### src/rtl/btn_debouncer_pkg.sv
// Shared definitions for the push-button debouncer: per-channel FSM state
// encodings and a small helper that maps a state to the debounced level.
package btn_debouncer_pkg;

  typedef enum logic [1:0] {
    ST_IDLE      = 2'd0,
    ST_ARMING    = 2'd1,
    ST_PRESSED   = 2'd2,
    ST_RELEASING = 2'd3
  } btn_state_e;

  // The button counts as "down" once a press has been accepted and until
  // the release has been confirmed.
  function automatic logic state_is_down(input btn_state_e st);
    return (st == ST_PRESSED) || (st == ST_RELEASING);
  endfunction

endpackage

### src/rtl/btn_debouncer_ch.sv
// One debounced push-button channel: two-flop synchronizer, stability
// counter, four-state press/release FSM and a registered press pulse.
module btn_debounce_ch
  import btn_debouncer_pkg::*;
#(
  parameter int DEBOUNCE_CYCLES = 1000000,
  parameter int NB_CNT          = 20
) (
  input  logic clock,
  input  logic i_reset,
  input  logic i_btn,
  output logic o_pulse,
  output logic o_level
);

  localparam logic [NB_CNT-1:0] CNT_LAST = NB_CNT'(DEBOUNCE_CYCLES - 1);

  logic              sync1_q, sync1_d;
  logic              sync2_q, sync2_d;
  btn_state_e        state_q, state_d;
  logic [NB_CNT-1:0] cnt_q,   cnt_d;
  logic              pulse_q, pulse_d;

  // Synchronizer chain: the raw button is asynchronous to clock.
  always_comb begin
    sync1_d = i_btn;
    sync2_d = sync1_q;
  end

  // Next-state logic; the counter only advances while a level change is
  // being qualified, so it never wraps in the stable IDLE/PRESSED states.
  always_comb begin
    state_d = state_q;
    cnt_d   = cnt_q;
    pulse_d = 1'b0;
    case (state_q)
      ST_IDLE: begin
        if (sync2_q) begin
          state_d = ST_ARMING;
          cnt_d   = '0;
        end
      end
      ST_ARMING: begin
        if (!sync2_q) begin
          state_d = ST_IDLE;
        end else if (cnt_q == CNT_LAST) begin
          state_d = ST_PRESSED;
          pulse_d = 1'b1;
        end else begin
          cnt_d = cnt_q + 1'b1;
        end
      end
      ST_PRESSED: begin
        if (!sync2_q) begin
          state_d = ST_RELEASING;
          cnt_d   = '0;
        end
      end
      ST_RELEASING: begin
        if (sync2_q) begin
          // Release glitch: fall back to PRESSED without a new pulse.
          state_d = ST_PRESSED;
        end else if (cnt_q == CNT_LAST) begin
          state_d = ST_IDLE;
        end else begin
          cnt_d = cnt_q + 1'b1;
        end
      end
      default: begin
        state_d = ST_IDLE;
        cnt_d   = '0;
      end
    endcase
  end

  // State, counter, synchronizer and pulse registers with synchronous reset.
  always_ff @(posedge clock) begin
    if (i_reset) begin
      sync1_q <= 1'b0;
      sync2_q <= 1'b0;
      state_q <= ST_IDLE;
      cnt_q   <= '0;
      pulse_q <= 1'b0;
    end else begin
      sync1_q <= sync1_d;
      sync2_q <= sync2_d;
      state_q <= state_d;
      cnt_q   <= cnt_d;
      pulse_q <= pulse_d;
    end
  end

  assign o_pulse = pulse_q;
  assign o_level = state_is_down(state_q);

endmodule

### src/rtl/btn_debouncer.sv
// Multi-channel push-button debouncer: NB_BTN independent channels, each
// producing a debounced level and a single-cycle pulse per accepted press.
module btn_debouncer
  import btn_debouncer_pkg::*;
#(
  parameter int NB_BTN          = 3,
  parameter int DEBOUNCE_CYCLES = 1000000,
  parameter int NB_CNT          = 20
) (
  input  logic              clock,
  input  logic              i_reset,
  input  logic [NB_BTN-1:0] i_btn,
  output logic [NB_BTN-1:0] o_btn_pulse,
  output logic [NB_BTN-1:0] o_btn_level
);

  // One fully independent channel per button bit.
  for (genvar i = 0; i < NB_BTN; i++) begin : g_ch
    btn_debounce_ch #(
      .DEBOUNCE_CYCLES (DEBOUNCE_CYCLES),
      .NB_CNT          (NB_CNT)
    ) u_ch (
      .clock   (clock),
      .i_reset (i_reset),
      .i_btn   (i_btn[i]),
      .o_pulse (o_btn_pulse[i]),
      .o_level (o_btn_level[i])
    );
  end

endmodule

### config.mk
export PLATFORM = ihp-sg13g2
export DESIGN_NAME = btn_debouncer
export DESIGN_NICKNAME = d
export VERILOG_FILES = /design/src/rtl/btn_debouncer_pkg.sv /design/src/rtl/btn_debouncer_ch.sv /design/src/rtl/btn_debouncer.sv
export SDC_FILE = /design/constraint.sdc
export NUM_CORES = 1
export LEC_CHECK = 0
export BUFFER_PORTS_ARGS = -buffer_cell sg13g2_buf_4
export CAP_MARGIN = 20
export CORE_MARGIN = 20
export CORE_UTILIZATION = 55
export CTS_CLUSTER_SIZE = 8
export DETAILED_ROUTE_END_ITERATION = 7
export GPL_ROUTABILITY_DRIVEN = 0
export MAX_ROUTING_LAYER = Metal4
export PLACE_DENSITY = 0.75
export SYNTH_ARGS = -nofsm -noshare
export SYNTH_HDL_FRONTEND = slang
export SYNTH_SLANG_ARGS = --single-unit
### constraint.sdc
create_clock -name clock -period 2.1 [get_ports clock]
set_clock_uncertainty 0.2 [all_clocks]
set_input_delay 0.21 -clock clock [delete_from_list [all_inputs] [get_ports clock]]
set_output_delay 0.21 -clock clock [all_outputs]
set_load 0.05 [all_outputs]
### ihp-sg13g2_excerpts/config.mk
# From ihp-sg13g2/config.mk (excerpt)
# A value set with ?= is a default, which the design's own settings replace.
export DONT_USE_CELLS += \
sg13g2_lgcp_1 \
sg13g2_sighold \
sg13g2_slgcp_1 \
sg13g2_dfrbp_2
export IO_PLACER_V ?= Metal2
export IO_PLACER_H ?= Metal3
export CORE_MARGIN ?= 17.5
export PLACE_DENSITY ?= 0.65
export MIN_ROUTING_LAYER    ?= Metal2
export MAX_ROUTING_LAYER    ?= Metal5
### ihp-sg13g2_excerpts/tech.lef
# From ihp-sg13g2/lef/sg13g2_tech.lef (excerpt)
LAYER Metal1
  TYPE ROUTING ;
  DIRECTION HORIZONTAL ;
  PITCH 0.42 ;
  WIDTH 0.16 ;
END Metal1
LAYER Metal2
  TYPE ROUTING ;
  DIRECTION VERTICAL ;
  PITCH 0.48 ;
  WIDTH 0.20 ;
END Metal2
LAYER Metal3
  TYPE ROUTING ;
  DIRECTION HORIZONTAL ;
  PITCH 0.42 ;
  WIDTH 0.20 ;
END Metal3
LAYER Metal4
  TYPE ROUTING ;
  DIRECTION VERTICAL ;
  PITCH 0.48 ;
  WIDTH 0.20 ;
END Metal4
LAYER Metal5
  TYPE ROUTING ;
  DIRECTION HORIZONTAL ;
  PITCH 0.42 ;
  WIDTH 0.20 ;
END Metal5
# From ihp-sg13g2/lef/sg13g2_stdcell.lef (excerpt)
SITE CoreSite
  CLASS CORE ;
  SIZE 0.48 BY 3.78 ;
END CoreSite
### ihp-sg13g2_excerpts/setRC.tcl
# From ihp-sg13g2/setRC.tcl (excerpt)
# kohm/um and pF/um, for estimates until the routed wires are extracted.
set_layer_rc -layer Metal2 -resistance 2.53519E-03 -capacitance 1.69121E-04
set_layer_rc -layer Metal3 -resistance 1.54329E-03 -capacitance 1.82832E-04
set_layer_rc -layer Metal4 -resistance 6.31424E-04 -capacitance 1.66454E-04
set_layer_rc -layer Metal5 -resistance 6.84051E-04 -capacitance 8.57431E-05
set_wire_rc -signal -resistance 2.07259E-03 -capacitance 1.73072E-04
set_wire_rc -clock -resistance 2.48603E-03 -capacitance 1.44812E-04
### ihp-sg13g2_excerpts/cells.lib
/* Excerpt of the cell library that the flow read, with its values unchanged. It holds, for a
   selection of cell families, the type with the most total area after synthesis of run 1. Some
   cells of the worst setup path after layout of run 1 are included. Some of that path's arcs have
   their delay table, with only the index points near the path's slews and loads. Where several
   tables fit an arc's edges, the slowest sets its delay; tables that set no delay on this path are
   left out. The other tables are samples, cut to their first index points. Other cells, attributes
   and tables are omitted. */
/* ihp-sg13g2/lib/sg13g2_stdcell_typ_1p20V_25C.lib */
library (sg13g2_stdcell_typ_1p20V_25C) {
  delay_model : table_lookup;
  capacitive_load_unit (1,pf);
  leakage_power_unit : "1pW";
  time_unit : "1ns";
  voltage_unit : "1V";
  nom_temperature : 25;
  nom_voltage : 1.2;
  operating_conditions (sg13g2_stdcell_typ_1p20V_25C) {
    process : 1;
    temperature : 25;
    voltage : 1.2;
  }
  lu_table_template (TIMING_DELAY_7x7ds1) {
    variable_1 : input_net_transition;
    variable_2 : total_output_net_capacitance;
  }
  power_lut_template (passive_POWER_7x1ds1) {
    variable_1 : input_transition_time;
  }
  cell (sg13g2_and3_2) {
    area : 12.7008;
    pin (X) {
      direction : "output";
      function : "(A*B*C)";
      max_capacitance : 0.6;
      timing () {
        related_pin : "A";
        timing_sense : positive_unate;
        timing_type : combinational;
        cell_rise (TIMING_DELAY_7x7ds1) {
          index_1 ("0.0186, 0.0966");
          index_2 ("0.001, 0.0468");
          values ( \
            "0.112059, 0.200639", \
            "0.146686, 0.235933" \
          );
        }
      }
    }
    pin (A) {
      direction : "input";
      capacitance : 0.00255446;
      rise_capacitance : 0.00255073;
      fall_capacitance : 0.00255819;
    }
    pin (B) {
      direction : "input";
      capacitance : 0.00252396;
      rise_capacitance : 0.00257083;
      fall_capacitance : 0.00247709;
    }
    pin (C) {
      direction : "input";
      capacitance : 0.00252784;
      rise_capacitance : 0.00258596;
      fall_capacitance : 0.00246972;
    }
  }
  cell (sg13g2_dfrbpq_1) {
    area : 48.9888;
    cell_leakage_power : 510.516;
    pin (Q) {
      direction : "output";
      function : "IQ";
      max_capacitance : 0.3;
      timing () {
        related_pin : "CLK";
        timing_sense : non_unate;
        timing_type : rising_edge;
        cell_rise (TIMING_DELAY_7x7ds1) {
          index_1 ("0.0186, 0.0966");
          index_2 ("0.001, 0.0234");
          values ( \
            "0.156312, 0.221556", \
            "0.193883, 0.259702" \
          );
        }
      }
    }
    pin (CLK) {
      direction : "input";
      capacitance : 0.00276968;
      rise_capacitance : 0.00296935;
      fall_capacitance : 0.00253673;
      internal_power () {
        rise_power (passive_POWER_7x1ds1) {
          index_1 ("0.0186, 0.0966, 0.174");
          values ( \
            "0.0110468, 0.0106605, 0.0106869" \
          );
        }
      }
    }
    pin (D) {
      direction : "input";
      capacitance : 0.00141962;
      rise_capacitance : 0.00140953;
      fall_capacitance : 0.00142972;
    }
    pin (RESET_B) {
      direction : "input";
      capacitance : 0.00508666;
      rise_capacitance : 0.00509659;
      fall_capacitance : 0.00507838;
    }
    ff (IQ,IQN) {
      clear : "RESET_B'";
      clocked_on : "CLK";
      next_state : "D";
    }
  }
  cell (sg13g2_nand4_1) {
    area : 10.8864;
    pin (Y) {
      direction : "output";
      function : "!(A*B*C*D)";
      max_capacitance : 0.3;
      timing () {
        related_pin : "C";
        timing_sense : negative_unate;
        timing_type : combinational;
        cell_fall (TIMING_DELAY_7x7ds1) {
          index_1 ("0.0186, 0.0966, 0.174");
          index_2 ("0.0234, 0.039, 0.0648");
          values ( \
            "0.257114, 0.379621, 0.581898", \
            "0.287102, 0.410026, 0.612881", \
            "0.31317, 0.436788, 0.639716" \
          );
        }
      }
    }
    pin (A) {
      direction : "input";
      capacitance : 0.00287103;
      rise_capacitance : 0.00290247;
      fall_capacitance : 0.00283958;
    }
    pin (B) {
      direction : "input";
      capacitance : 0.00301034;
      rise_capacitance : 0.00310698;
      fall_capacitance : 0.00291369;
    }
    pin (C) {
      direction : "input";
      capacitance : 0.00302907;
      rise_capacitance : 0.00313842;
      fall_capacitance : 0.00291972;
    }
    pin (D) {
      direction : "input";
      capacitance : 0.00299934;
      rise_capacitance : 0.00312127;
      fall_capacitance : 0.00287742;
    }
  }
  cell (sg13g2_nor2_1) {
    area : 7.2576;
    cell_leakage_power : 82.9235;
    pin (Y) {
      direction : "output";
      function : "!(A+B)";
      max_capacitance : 0.3;
    }
    pin (A) {
      direction : "input";
      capacitance : 0.00304068;
      rise_capacitance : 0.00301218;
      fall_capacitance : 0.00306918;
    }
    pin (B) {
      direction : "input";
      capacitance : 0.00291906;
      rise_capacitance : 0.00299277;
      fall_capacitance : 0.00284534;
    }
  }
  cell (sg13g2_nor4_2) {
    area : 21.7728;
    pin (Y) {
      direction : "output";
      function : "!(A+B+C+D)";
      max_capacitance : 0.6;
      timing () {
        related_pin : "B";
        timing_sense : negative_unate;
        timing_type : combinational;
        cell_rise (TIMING_DELAY_7x7ds1) {
          index_1 ("0.3294, 0.6408, 1.263");
          index_2 ("0.001, 0.0468, 0.078");
          values ( \
            "0.171035, 0.469407, 0.655678", \
            "0.198486, 0.541047, 0.735455", \
            "0.229612, 0.652975, 0.869757" \
          );
        }
      }
    }
    pin (A) {
      direction : "input";
      capacitance : 0.00575888;
      rise_capacitance : 0.00569235;
      fall_capacitance : 0.0058254;
    }
    pin (B) {
      direction : "input";
      capacitance : 0.00571716;
      rise_capacitance : 0.00569981;
      fall_capacitance : 0.0057345;
    }
    pin (C) {
      direction : "input";
      capacitance : 0.00567206;
      rise_capacitance : 0.00570015;
      fall_capacitance : 0.00564397;
    }
    pin (D) {
      direction : "input";
      capacitance : 0.00553397;
      rise_capacitance : 0.00571868;
      fall_capacitance : 0.00534926;
    }
  }
  cell (sg13g2_xor2_1) {
    area : 14.5152;
    cell_leakage_power : 184.817;
    pin (X) {
      direction : "output";
      function : "(A^B)";
      max_capacitance : 0.3;
      timing () {
        related_pin : "B";
        timing_sense : positive_unate;
        timing_type : combinational;
        when : "!A";
        cell_fall (TIMING_DELAY_7x7ds1) {
          index_1 ("0.0186, 0.0966, 0.174");
          index_2 ("0.001, 0.0234, 0.039");
          values ( \
            "0.0809645, 0.141876, 0.177067", \
            "0.112178, 0.174534, 0.210026", \
            "0.133433, 0.197358, 0.233275" \
          );
        }
      }
    }
    pin (A) {
      direction : "input";
      capacitance : 0.00574527;
      rise_capacitance : 0.00581365;
      fall_capacitance : 0.00567688;
    }
    pin (B) {
      direction : "input";
      capacitance : 0.00513561;
      rise_capacitance : 0.00521677;
      fall_capacitance : 0.00505445;
    }
  }
}
Yosys cells after proc, flatten, opt, wreduce, memory -nomap -nowiden
Cells that the tools add are included.

word-level totals
  register bits = 75
  bits in latches = 0
  RAM bits = 0
  ROM bits = 0
  input port bits = 5
  output and inout bits = 6
  logic and storage cells = 111
  memories kept = 0

cells by class
  $add $sub $neg = 3
  multiply operators = 0
  divide/modulo/power cells = 0
  $lt $le $gt $ge = 0
  eq/ne operators = 30
  shift operators = 0
  mux-type cells = 42
  bitwise gates (word level) = 6
  reduce and logical (&&, ||, !) cells = 15

operators by type and width
  cell                     number
  $mux W20                 15
  $pmux W20 S4             3
  $add A20 B1 Y20 const B  3
  $eq A20 B20 Y1 const B   3
  $mux W2                  18
  $pmux W2 S4              3
  $reduce_and A4 Y1        6
  $eq A2 B2 Y1 const B     6
  $ne A2 B1 Y1 const B     6
  $ne A2 B2 Y1 const B     6
  $ne A3 B1 Y1 const B     3
  $ne A3 B3 Y1 const B     3
  $reduce_or A3 Y1         3
  $eq A2 B1 Y1 const B     3
  $logic_not A2 Y1         3
  $not A1 Y1               6
  $logic_or A1 B1 Y1       3
  $mux W1                  3

Depth between registers and ports, before layout
Gate-level depths: netlist of run 1.

  depth in word-level cells = 4
  mapped depth = 8

Modules after synthesis
A second synthesis of run 1 with hierarchy kept.

unflattened totals
  cells, all modules = 459
  area total of the unflattened synthesis = 7680.2 um^2

by module, submodules not included
  module           times used  cells each  area an instance (um^2)  seq. area each (um^2)
  btn_debounce_ch  3           153         2560.1                   1224.7

Worst setup path after synthesis of run 1
No wires, ideal clock.

  path kind = reg2reg
  start point = reg g_ch[2].u_ch.cnt_q[0]
  end point = reg g_ch[2].u_ch.cnt_q[19]
  library setup time = 122 ps
  arrival time = 1193 ps
  required time = 1778 ps
  setup slack = 585 ps
  stages on the path, launching flop included = 7
  cell sequence = dfrbpq_1 > and3_2 > nand4_1 > nor4_2 > nand4_1 > xor2_1 > nor2_1

between the ends
  cells in the longest elaborated chain, start to end = 4

ends and longest elaborated chain
  item                                                      line                                            text
  from (decl)                                               btn_debouncer_ch.sv:21                          logic [NB_CNT-1:0] cnt_q, cnt_d;
  from (signal assigned)                                    btn_debouncer_ch.sv:88                          cnt_q <= cnt_d;
  $add A20 B1 Y20 / $eq A20 B20 Y1 (equally long branches)  n/a
  $mux W20 *                                                btn_debouncer_ch.sv:46, btn_debouncer_ch.sv:63
  $mux W20 (on tied branches)                               btn_debouncer_ch.sv:60, btn_debouncer_ch.sv:44
  $pmux W20 S4 *                                            btn_debouncer_ch.sv:36                          case (state_q)

Every way passes the cells marked *; elsewhere a longest branch is shown, timed or not. The select of a mux whose other input is x is not followed.
A chain may end at the register's enable or synchronous reset.

Final worst setup path of run 1
Same ends and word-level chain as after synthesis.

The excerpt's cells in the synthesized netlist of run 1
instances and area
  cell type                      number  total area (um^2)
  dfrbpq_1                       75      3674.2
  xor2_1                         44      638.7
  nor2_1                         61      442.7
  nand4_1                        35      381.0
  nor4_2                         1       21.8
  and3_2                         1       12.7
  types not in the excerpt (22)  182     1691.0
  all cells                      399     6862.0

Worst setup path after layout of run 1, arc by arc
Loads are pin plus wire capacitance. Wire resistance can move a delay away from a plain table lookup.

start of the path
  path kind = reg2reg
  clock arrival at the launching flip-flop = 0.3358 ns

arcs
  cell type  arc       edges         wire delay to the input (ns)  input slew (ns)  fanout  load (pF)  cell delay (ns)  output arrival (ns)
  dfrbpq_1   CLK -> Q  rise -> rise  0.0000                        0.0355           4       0.0204     0.2208           0.5566
  and3_2     A -> X    rise -> rise  0.0003                        0.0900           5       0.0235     0.1873           0.7442
  nand4_1    C -> Y    rise -> fall  0.0004                        0.0720           6       0.0308     0.3354           1.0799
  nor4_2     B -> Y    fall -> rise  0.0004                        0.3566           5       0.0235     0.3218           1.4021
  nand4_1    D -> Y    rise -> fall  0.0002                        0.2666           1       0.0070     0.1941           1.5964
  xor2_1     B -> X    fall -> fall  0.0000                        0.1231           1       0.0067     0.1354           1.7318
  nor2_1     B -> Y    fall -> rise  0.0001                        0.0735           1       0.0018     0.0563           1.7882

end of the path
  arrival time = 1.7882 ns
  required time = 2.1104 ns
  setup slack = 0.3222 ns

==> impl_metrics.ini, run 1 <==
[setup_path]
arrival_ps = 1790
crit_fanout = 6
path_class = flip-flop to flip-flop
cp-start-kind = flip-flop
cp-end-kind = flip-flop
cp_data_required_time_ps = 2110

[floorplan]
die_y_um = 152
core_area_um2 = 11800
io_pins = 11
die_area_um2 = 23000
nWellTaps = 0
die_w_um = 152
start_util = 0.582
fp-row-count = 28

[clock_network]
clk_pin_slew_worst_paths_ps = 40
postCtsSetupBuffers = 0
cts_resized = 0
cts_tree = done
cts_num_sinks = 75
insertion_delay_ps = 340
cts_hold_buffers = 4
clockRootBuffer = buf_4
cts_made_buffers = 17
cts_max_level = 4
cts_max_path_buffers = 2

[timing]
slew_viol_final = 0
post-route-period-util = 0.847
drv_fanout = 1
setup_viol = 0
tns_ps = 0
worst_pin_slew_ps = 375
hold_viol_final = 0
min_period_ps = 1780
rsz0062_at_grt = false
relSlewSlack = 0.850
max_freq_mhz = 562

[pwr]
p_per_area_nw_per_um2 = 370
p_leak_nw = 273
ir_drop_v = 0.00283
combPwrFrac = 0.021
p_int_mw = 2.54
power_frac_seq = 0.657
power.total_mw = 2.96
power.switching_mw = 0.421
sw_frac_of_total = 0.142
clkPwrFrac = 0.323

[drt]
metal4WireLength_um = 300
wl_per_cell_um = 19.3
drt_pass1_iterations = 4
detail-route-antenna-nets = 0
route.metal3.wl_um = 3910
vias = 2820
finalWirelength_um = 9700
drtIter0Drc = 170
wl_metal2_um = 5490
vias_per_cell = 5.60
drc = 0

[placement]
port_buffers = 10
placed_cell_area_um2 = 7510
dp_hpwl_um = 7320

[yosys]
synth_area_um2 = 6860
synth_cells = 399
ys_ff_latch = 75
yosysWarnings = 1
synth-seq-area-share = 0.535
syn_area_per_cell_um2 = 17.2
ys_types = 28

[grt]
grt_pass1_vias = 2843
grt_pass1_wl_um = 16500
grt_max_degree = 17
track_usage = 0.0846
overflow = 0
antenna_found_initial = 0

[outcome]
violations = fanout limit
status = finished with violations

[cells_and_area]
fillCellCount = 576
syn2layout_area_growth_pct = 16.5
drive_above_1_share = 0.0595
design_area_um2 = 7990
nNetsFinal = 506
n_antenna_cell = 0
final_core_util = 0.678

[flow_run]
max-cap-violations = 0

[min_path]
hold_path.class = flip-flop to flip-flop
==> cell families after synthesis <==
group	share of synthesized area
simple gates	0.279
flops	0.535
xor+xnor	0.110
buf+inv	0.0338
compound gates	0.0357
mux	0.00529
other cells	0.00106
==> per-layer routing <==
metal | global-route usage | part of all wire | up-vias
Metal5 | - | 0 | -
Metal3 | 0.0903 | 0.40 | 52
Metal1 | - | - | 1558
Metal2 | 0.161 | 0.57 | 1210
Metal4 | 0.000987 | 0.031 | 0
==> registers in the layout (all words and copies together) (netlist names) <==
register and count:
g_ch.u_ch.sync2_q 3, g_ch.u_ch.sync1_q 3, g_ch.u_ch.state_q 6, g_ch.u_ch.o_pulse 3
g_ch.u_ch.cnt_q 60
==> power by group through the flow <==
stage | Combinational [mW] | Clock (mW) | Sequential (mW)
5_1_grt | 0.0710 | 1.04 | 1.94
3_3_place_gp | 0.0542 | 0 | 1.96
3_5_place_dp | 0.0551 | 0 | 1.96
2_1_floorplan | 0.0408 | 0 | 1.96
6_report | 0.0617 | 0.955 | 1.94
4_1_cts | 0.0601 | 0.980 | 1.94
==> stage by stage <==
stage,instances,setup WS [ps],hold slack (ps)
after detailed placement,478,376,52.4
after floorplan,473,585,46.4
after CTS,504,338,62.7
after global routing,504,164,65.0
after global placement,478,410,48.6
final,504,322,59.2
==> cell usage after synthesis <==
master,n,area (um2)
a21o_1,2,25.4
and3_2,1,12.7
buf_1,23,167
xor2_1,44,639
or2_1,3,27.2
nor4_1,10,109
nand4_1,35,381
nand3b_1,1,12.7
o21ai_1,9,81.6
mux2_1,2,36.3
inv_1,12,65.3
a22oi_1,1,10.8
nand3_1,25,227
nor2b_1,9,81.6
nor3_1,5,45.4
dfrbpq_1,75,3670
xnor2_1,8,116
and4_1,7,102
and3_1,7,88.9
or3_2,1,14.5
nand2b_1,4,36.3
nor4_2,1,21.8
nand2_1,22,160
a21oi_1,14,127
and2_1,15,136
tiehi,1,7.26
nor2_1,61,443
or4_1,1,14.5
==> layout make-up <==
cell class	count	area, um2	share of cell area
sequential	75	3670	0.460
tie	75	544	0.0681
clock inverter	5	27.2	0.00341
inverter	12	65.3	0.00817
timing repair buffer	32	341	0.0427
multi-input combinational	288	2950	0.369
clock buffer	17	392	0.0490
==> worst paths after layout <==
path	start	to	slack, ps	cells past startpoint
worst max-delay path	g_ch[2].u_ch.cnt_q[0]	g_ch[2].u_ch.cnt_q[19]	320	6
worst min-delay path	g_ch[2].u_ch.sync1_q	g_ch[2].u_ch.sync2_q	60	1
worst max register to register	g_ch[2].u_ch.cnt_q[0]	g_ch[2].u_ch.cnt_q[19]	320	6
worst min register to register	g_ch[2].u_ch.sync1_q	g_ch[2].u_ch.sync2_q	60	1
==> layout by cell type (no fill, tap or decap), types with 4 or more instances in the layout <==
cell	netlist	layout
inv_1	12	17
dfrbpq_1	75	75
and2_1	15	15
dlygate4sd3_1	0	4
xnor2_1	8	8
nand2_1	22	22
nand3_1	25	25
tiehi	1	75
buf_4	0	11
nand4_1	35	35
buf_1	23	18
nor2_1	61	61
o21ai_1	9	9
nor2b_1	9	9
a21oi_1	14	14
and3_1	7	7
nand2b_1	4	4
buf_8	0	16
nor4_1	10	10
xor2_1	44	44
nor3_1	5	5
and4_1	7	7
==> critical path, cell delays in order (launching register included) <==
cell and delay (ps):
dfrbpq_1 220, and3_2 190, nand4_1 340, nor4_2 320, nand4_1 190, xor2_1 140, nor2_1 60
Power figures use the tool's default switching activity.
==> run 2: changes to the inputs <==
--- a/config.mk
+++ b/config.mk
@@ -5,6 +5,7 @@
 export SDC_FILE = /design/constraint.sdc
 export NUM_CORES = 1
 export LEC_CHECK = 0
+export ABC_AREA = 1
 export BUFFER_PORTS_ARGS = -buffer_cell sg13g2_buf_4
 export CAP_MARGIN = 20
 export CORE_MARGIN = 20
@@ -13,7 +14,7 @@
 export DETAILED_ROUTE_END_ITERATION = 7
 export GPL_ROUTABILITY_DRIVEN = 0
 export MAX_ROUTING_LAYER = Metal4
-export PLACE_DENSITY = 0.75
+export PLACE_DENSITY = 0.78
 export SYNTH_ARGS = -nofsm -noshare
 export SYNTH_HDL_FRONTEND = slang
 export SYNTH_SLANG_ARGS = --single-unit
==> constraint.sdc (replaced) <==
create_clock -name clock -period 1.5 [get_ports clock]
set_clock_uncertainty 0.2 [all_clocks]
set_input_delay 0.15 -clock clock [delete_from_list [all_inputs] [get_ports clock]]
set_output_delay 0.15 -clock clock [all_outputs]
set_load 0.05 [all_outputs]
==> run 2 against run 1 <==
The run ends with fanout limit, setup timing unresolved. Synthesized area shrank 4.2%. Synthesized cell count grew 6.0%. Utilization grew 18 points. Sequential power grew 40%. Critical path depth grew 6. Design area grew 24%. Combinational power grew 150%. Non-clock buffer count grew 163. Worst hold slack lost 1.6 ps. Sequential share of layout area shrank 8.9 points. Cell count grew 41%. Sequential cell count is the same.
==> impl_metrics.ini, run 2 <==
[drt]
wl_per_cell_um = 21.6
finalWirelength_um = 15400
vias_per_cell = 5.69
drc = 0
vias = 4055
detail-route-antenna-nets = 0
drt_pass1_iterations = 4
drtIter0Drc = 284

[placement]
placed_cell_area_um2 = 7960
dp_hpwl_um = 8000
port_buffers = 10

[setup_path]
path_class = flip-flop to flip-flop
cp_data_required_time_ps = 1490
r2r_setup_slack_ps = -340
cp-start-kind = flip-flop
crit_fanout = 5
cp-end-kind = flip-flop
arrival_ps = 1830

[cells_and_area]
design_area_um2 = 9920
final_cell_mix = 149 x buf_1, 75 x tiehi, 70 x dfrbpq_1
largest-register = g_ch.u_ch.cnt_q
drive_above_1_share = 0.282
n_antenna_cell = 0
syn2layout_area_growth_pct = 51.0
final_common_cell = buf_1
largest_reg_flops = 60
nNetsFinal = 705
reg_top3 = g_ch.u_ch.cnt_q x60, g_ch.u_ch.state_q x6

[timing]
min_period_ps = 1840
setup_viol = 59
hold_viol_final = 0
max_freq_mhz = 544
relSlewSlack = 0.907
worst_pin_slew_ps = 233
tns_ps = -7790
rsz0062_at_grt = true
slew_viol_final = 0
finalWorstSetupSlack_ps = -340
post-route-period-util = 1.23
drv_fanout = 1

[yosys]
synth_top_cells_by_count = 75 x dfrbpq_1, 71 x nor2_1, 58 x inv_1, 45 x nor3_1, 33 x nand2_1
synth.top_cell.area_share = 0.559
synth_top_flop_cell = dfrbpq_1
synthSimpleGateAreaFrac = 0.295
synth-seq-area-share = 0.559
synth_compound_area_frac = 0.0712
synth_cells = 423
synth_comb_area_leader = simple AND/OR/NAND/NOR gates
synth.area.top_cells = dfrbpq_1 56%, nor2_1 7.8%, nor3_1 6.2%
synthMuxAreaShare = 0
yosysWarnings = 1
synth_area_um2 = 6570
synth-xor-area-share = 0.00883
ys_ff_latch = 75
ys_types = 28
syn_area_per_cell_um2 = 15.5
synth_area_leader_cell = dfrbpq_1
synth.most_common_cell = dfrbpq_1

[flow_run]
max-cap-violations = 0

[grt]
grt_use_metal2 = 0.272
grt_max_degree = 17
grt_pass1_wl_um = 23500
overflow = 0
antenna_found_initial = 0
grt-busiest-layer = Metal2
grt_use_metal3 = 0.112
grt_pass1_vias = 3836
metal4_usage = 0.00779
track_usage = 0.129

[clock_network]
cts_made_buffers = 17
cts_max_level = 4
cts_tree = done
insertion_delay_ps = 330
cts_num_sinks = 75
clk_pin_slew_worst_paths_ps = 40
clockRootBuffer = buf_4
cts_max_path_buffers = 2

[floorplan]
die_w_um = 149
io_pins = 11
fp-row-count = 28
die_area_um2 = 22300
start_util = 0.570
nWellTaps = 0
die_y_um = 149
core_area_um2 = 11500

[pwr]
p_leak_nw = 183
ir_drop_v = 0.00434
p_per_area_nw_per_um2 = 437
power.total_mw = 4.34

[outcome]
status = finished with violations
violations = fanout limit, setup timing

[min_path]
hold_path.class = flip-flop to flip-flop
run 2: cell types whose count changed after synthesis, sizes merged, moves of 7 or more:
cell,change
nor2,+12
nand3,-12
xor2,-42
nand2,+12
o21ai,+7
nor3,+43
and2,-10
nor2b,+10
buf,-12
inv,+50
nand4,-19
run 2: power breakdown:
part,internal [mW],switching [mW],total (mW)
combinational,0.0626,0.0916,0.154
sequential,2.72,0.00371,2.72
clock,0.888,0.579,1.47
total,3.67,0.675,4.34
run 2: path summary, 6_finish.rpt:
check | cells past startpoint | start | to
min | 1 | g_ch[1].u_ch.sync1_q | g_ch[1].u_ch.sync2_q
max reg2reg | 12 | g_ch[2].u_ch.cnt_q[2] | g_ch[2].u_ch.cnt_q[17]
min reg2reg | 1 | g_ch[1].u_ch.sync1_q | g_ch[1].u_ch.sync2_q
max | 12 | g_ch[2].u_ch.cnt_q[2] | g_ch[2].u_ch.cnt_q[17]
run 2: cell families (layout without fill, tap and decap cells):
kind of cell | Yosys count | count (layout)
AND/OR/NAND/NOR | 223 | 223
buffers and inverters | 73 | 289
other | 1 | 75
XOR/XNOR | 4 | 4
AO/OA/AOI/OAI | 47 | 47
flip-flops | 75 | 75
run 2: per-stage QoR:
step           hold WS [ps]  cells   util  setup WS, ps
2_1_floorplan          40.1    497      -          -163
3_3_place_gp           48.2    595  0.691          -181
3_5_place_dp           54.6    595  0.691          -266
4_1_cts                58.1    718  0.833          -215
5_1_grt                58.6    713  0.861          -422
6_report               57.6    713  0.861          -340
run 2: cell type report:
class	instances	area (um2)
multi-input cells	274	2980
fillers	355	1610
clock buffers	27	464
inverters	62	383
repair buffers	195	1840
tie cells	75	544
clock inverters	5	27.2
flip-flops and latches	75	3680
run 2: layer usage:
metal,vias up,wire length (um)
Metal1,1964,-
Metal2,1822,8710
Metal3,269,5110
Metal4,0,1590
Metal5,-,0
run 2: timing repair:
item                                    4_1_cts  5_1_grt
hold buffers                                  7        0
gates resized for setup                      88       76
hold endpoints to repair                     22        0
pin swaps                                    51       43
cloned                                        0        0
setup buffers                               107       50
endpoints found under the setup margin       56       65
run 2: critical path, stage by stage, from the launching register on:
cell and delay, ps:
dfrbpq_1 180, nand3_1 140, nor2_2 100, inv_2 40, nor2_2 50, nand4_1 140, nor3_2 120, nand4_1 180
nor3_2 200, inv_2 80, nor2b_2 90, nor2_2 70, nor3_2 110
==> run 3: changes to the inputs <==
--- a/config.mk
+++ b/config.mk
@@ -8,13 +8,15 @@
 export ABC_AREA = 1
 export BUFFER_PORTS_ARGS = -buffer_cell sg13g2_buf_4
 export CAP_MARGIN = 20
+export CELL_PAD_IN_SITES_DETAIL_PLACEMENT = 1
+export CELL_PAD_IN_SITES_GLOBAL_PLACEMENT = 1
 export CORE_MARGIN = 20
-export CORE_UTILIZATION = 55
+export CORE_UTILIZATION = 44
 export CTS_CLUSTER_SIZE = 8
 export DETAILED_ROUTE_END_ITERATION = 7
 export GPL_ROUTABILITY_DRIVEN = 0
 export MAX_ROUTING_LAYER = Metal4
-export PLACE_DENSITY = 0.78
+export PLACE_DENSITY_LB_ADDON = 0.1
 export SYNTH_ARGS = -nofsm -noshare
 export SYNTH_HDL_FRONTEND = slang
 export SYNTH_SLANG_ARGS = --single-unit
==> run 3 against run 2 <==
The run still ends with fanout limit, setup timing unresolved. Die area grew 18%. Critical path depth shrank 1. Design area grew 0.20%. Utilization shrank 16 points. Clock-buffer cell count is the same. Register-to-register slack gained 20 ps. First-iteration DRC count shrank 12%.
==> impl_metrics.ini, run 3 (synthesized netlist as in run 2, its figures left out) <==
[outcome]
status = finished with violations
violations = fanout limit, setup timing

[grt]
grt_max_degree = 17
grt_pass1_wl_um = 26800
grt_pass1_vias = 4033
track_usage = 0.124
overflow = 0
antenna_found_initial = 0

[timing]
worst_hold_slack_ps = 62.3
worst_pin_slew_ps = 244
post-route-period-util = 1.22
min_period_ps = 1820
drv_fanout = 1
finalWorstSetupSlack_ps = -323
tns_ps = -8180
rsz0062_at_grt = true
max_freq_mhz = 549
hold_viol_final = 0
relSlewSlack = 0.903
setup_viol = 54
slew_viol_final = 0

[cells_and_area]
largest_reg_flops = 60
fin_cells = 701
drive_above_1_share = 0.311
final_cell_mix = 135 x buf_1, 75 x tiehi, 69 x dfrbpq_1
final_common_cell = buf_1
syn2layout_area_growth_pct = 51.3
nNetsFinal = 693
final_core_util = 0.696
n_antenna_cell = 0
largest-register = g_ch.u_ch.cnt_q
reg_top3 = g_ch.u_ch.cnt_q x60, g_ch.u_ch.state_q x6

[floorplan]
io_pins = 11
start_util = 0.460
core_area_um2 = 14300
fp-row-count = 31
die_y_um = 162
nWellTaps = 0
die_w_um = 162
die_area_um2 = 26300

[setup_path]
cp-start-kind = flip-flop
cp_data_required_time_ps = 1510
cp-end-kind = flip-flop
path_class = flip-flop to flip-flop
crit_fanout = 5
arrival_ps = 1830

[pwr]
ir_drop_v = 0.00502
p_per_area_nw_per_um2 = 440
p_leak_nw = 243

[drt]
top_layer = Metal4
wl_metal2_um = 10800
finalWirelength_um = 17400
metal4WireLength_um = 728
drt_pass1_iterations = 5
wl_per_cell_um = 24.9
vias_per_cell = 5.57
vias = 3908
route.metal3.wl_um = 5860
drc = 0
drtIter0Drc = 249
detail-route-antenna-nets = 0

[clock_network]
insertion_delay_ps = 340
cts_tree = done
cts_max_level = 4
cts_made_buffers = 17
clockRootBuffer = buf_4
cts_num_sinks = 75
cts_max_path_buffers = 2
clk_pin_slew_worst_paths_ps = 40

[placement]
dp_slack_ps = -257
placed_cells = 602
port_buffers = 10
dp_hpwl_um = 9470

[min_path]
hold_path.class = flip-flop to flip-flop

[flow_run]
max-cap-violations = 0
-- run 3: power breakdown --
part	switching [mW]	total, mW	internal (mW)
Sequential	0.00449	2.72	2.72
Clock	0.615	1.50	0.889
Combinational	0.0975	0.156	0.0584
-- run 3: layout make-up --
cell class	instances	area [um2]
Clock buffer	27	464
Clock inverter	5	27.2
Sequential cell	75	3690
Tie cell	75	544
Inverter	62	388
Timing Repair Buffer	183	1780
Multi-Input combinational cell	274	3060
Fill cell	966	4340
-- run 3: metrics by stage --
step                instance area (um2)  power, mW
finish                             9940       4.38
CTS                                9540       4.35
floorplan                          7170       2.81
detailed placement                 8030       2.85
global placement                   8030       2.84
global route                       9940       4.50
-- run 3: repair_timing --
| item | 4_1_cts | 5_1_grt |
|---|---|---|
| hold buffers | 7 | 0 |
| gates resized for setup | 93 | 92 |
| setup buffers | 74 | 36 |
| setup endpoints to repair | 59 | 66 |
| gates cloned | 0 | 0 |
| endpoints found under the hold margin | 22 | 0 |
| pin swaps | 45 | 54 |
-- run 3: path summary, 6_finish.rpt --
path / startpoint / to / slack [ps] / cells after the start
worst max-delay path: g_ch[2].u_ch.cnt_q[0] / g_ch[2].u_ch.cnt_q[19] / -320 / 11
worst min-delay path: g_ch[2].u_ch.sync1_q / g_ch[2].u_ch.sync2_q / 60 / 1
worst max register to register: g_ch[2].u_ch.cnt_q[0] / g_ch[2].u_ch.cnt_q[19] / -320 / 11
worst min register to register: g_ch[2].u_ch.sync1_q / g_ch[2].u_ch.sync2_q / 60 / 1
-- run 3: routing by layer --
metal | vias up | global-route usage
Metal4 | 0 | 0.00663
Metal3 | 104 | 0.106
Metal5 | - | -
Metal1 | 1940 | -
Metal2 | 1864 | 0.265
-- run 3: worst max-delay path, stage by stage (launching register included) --
cell      delay [ps]
dfrbpq_2         190
nand3_1          120
nor2_2           110
inv_2             50
nor2_2            70
nand4_1          190
nor3_2           110
nand4_1          160
nor3_2           180
nand3_1          160
nand2b_2          50
nor2b_2          110
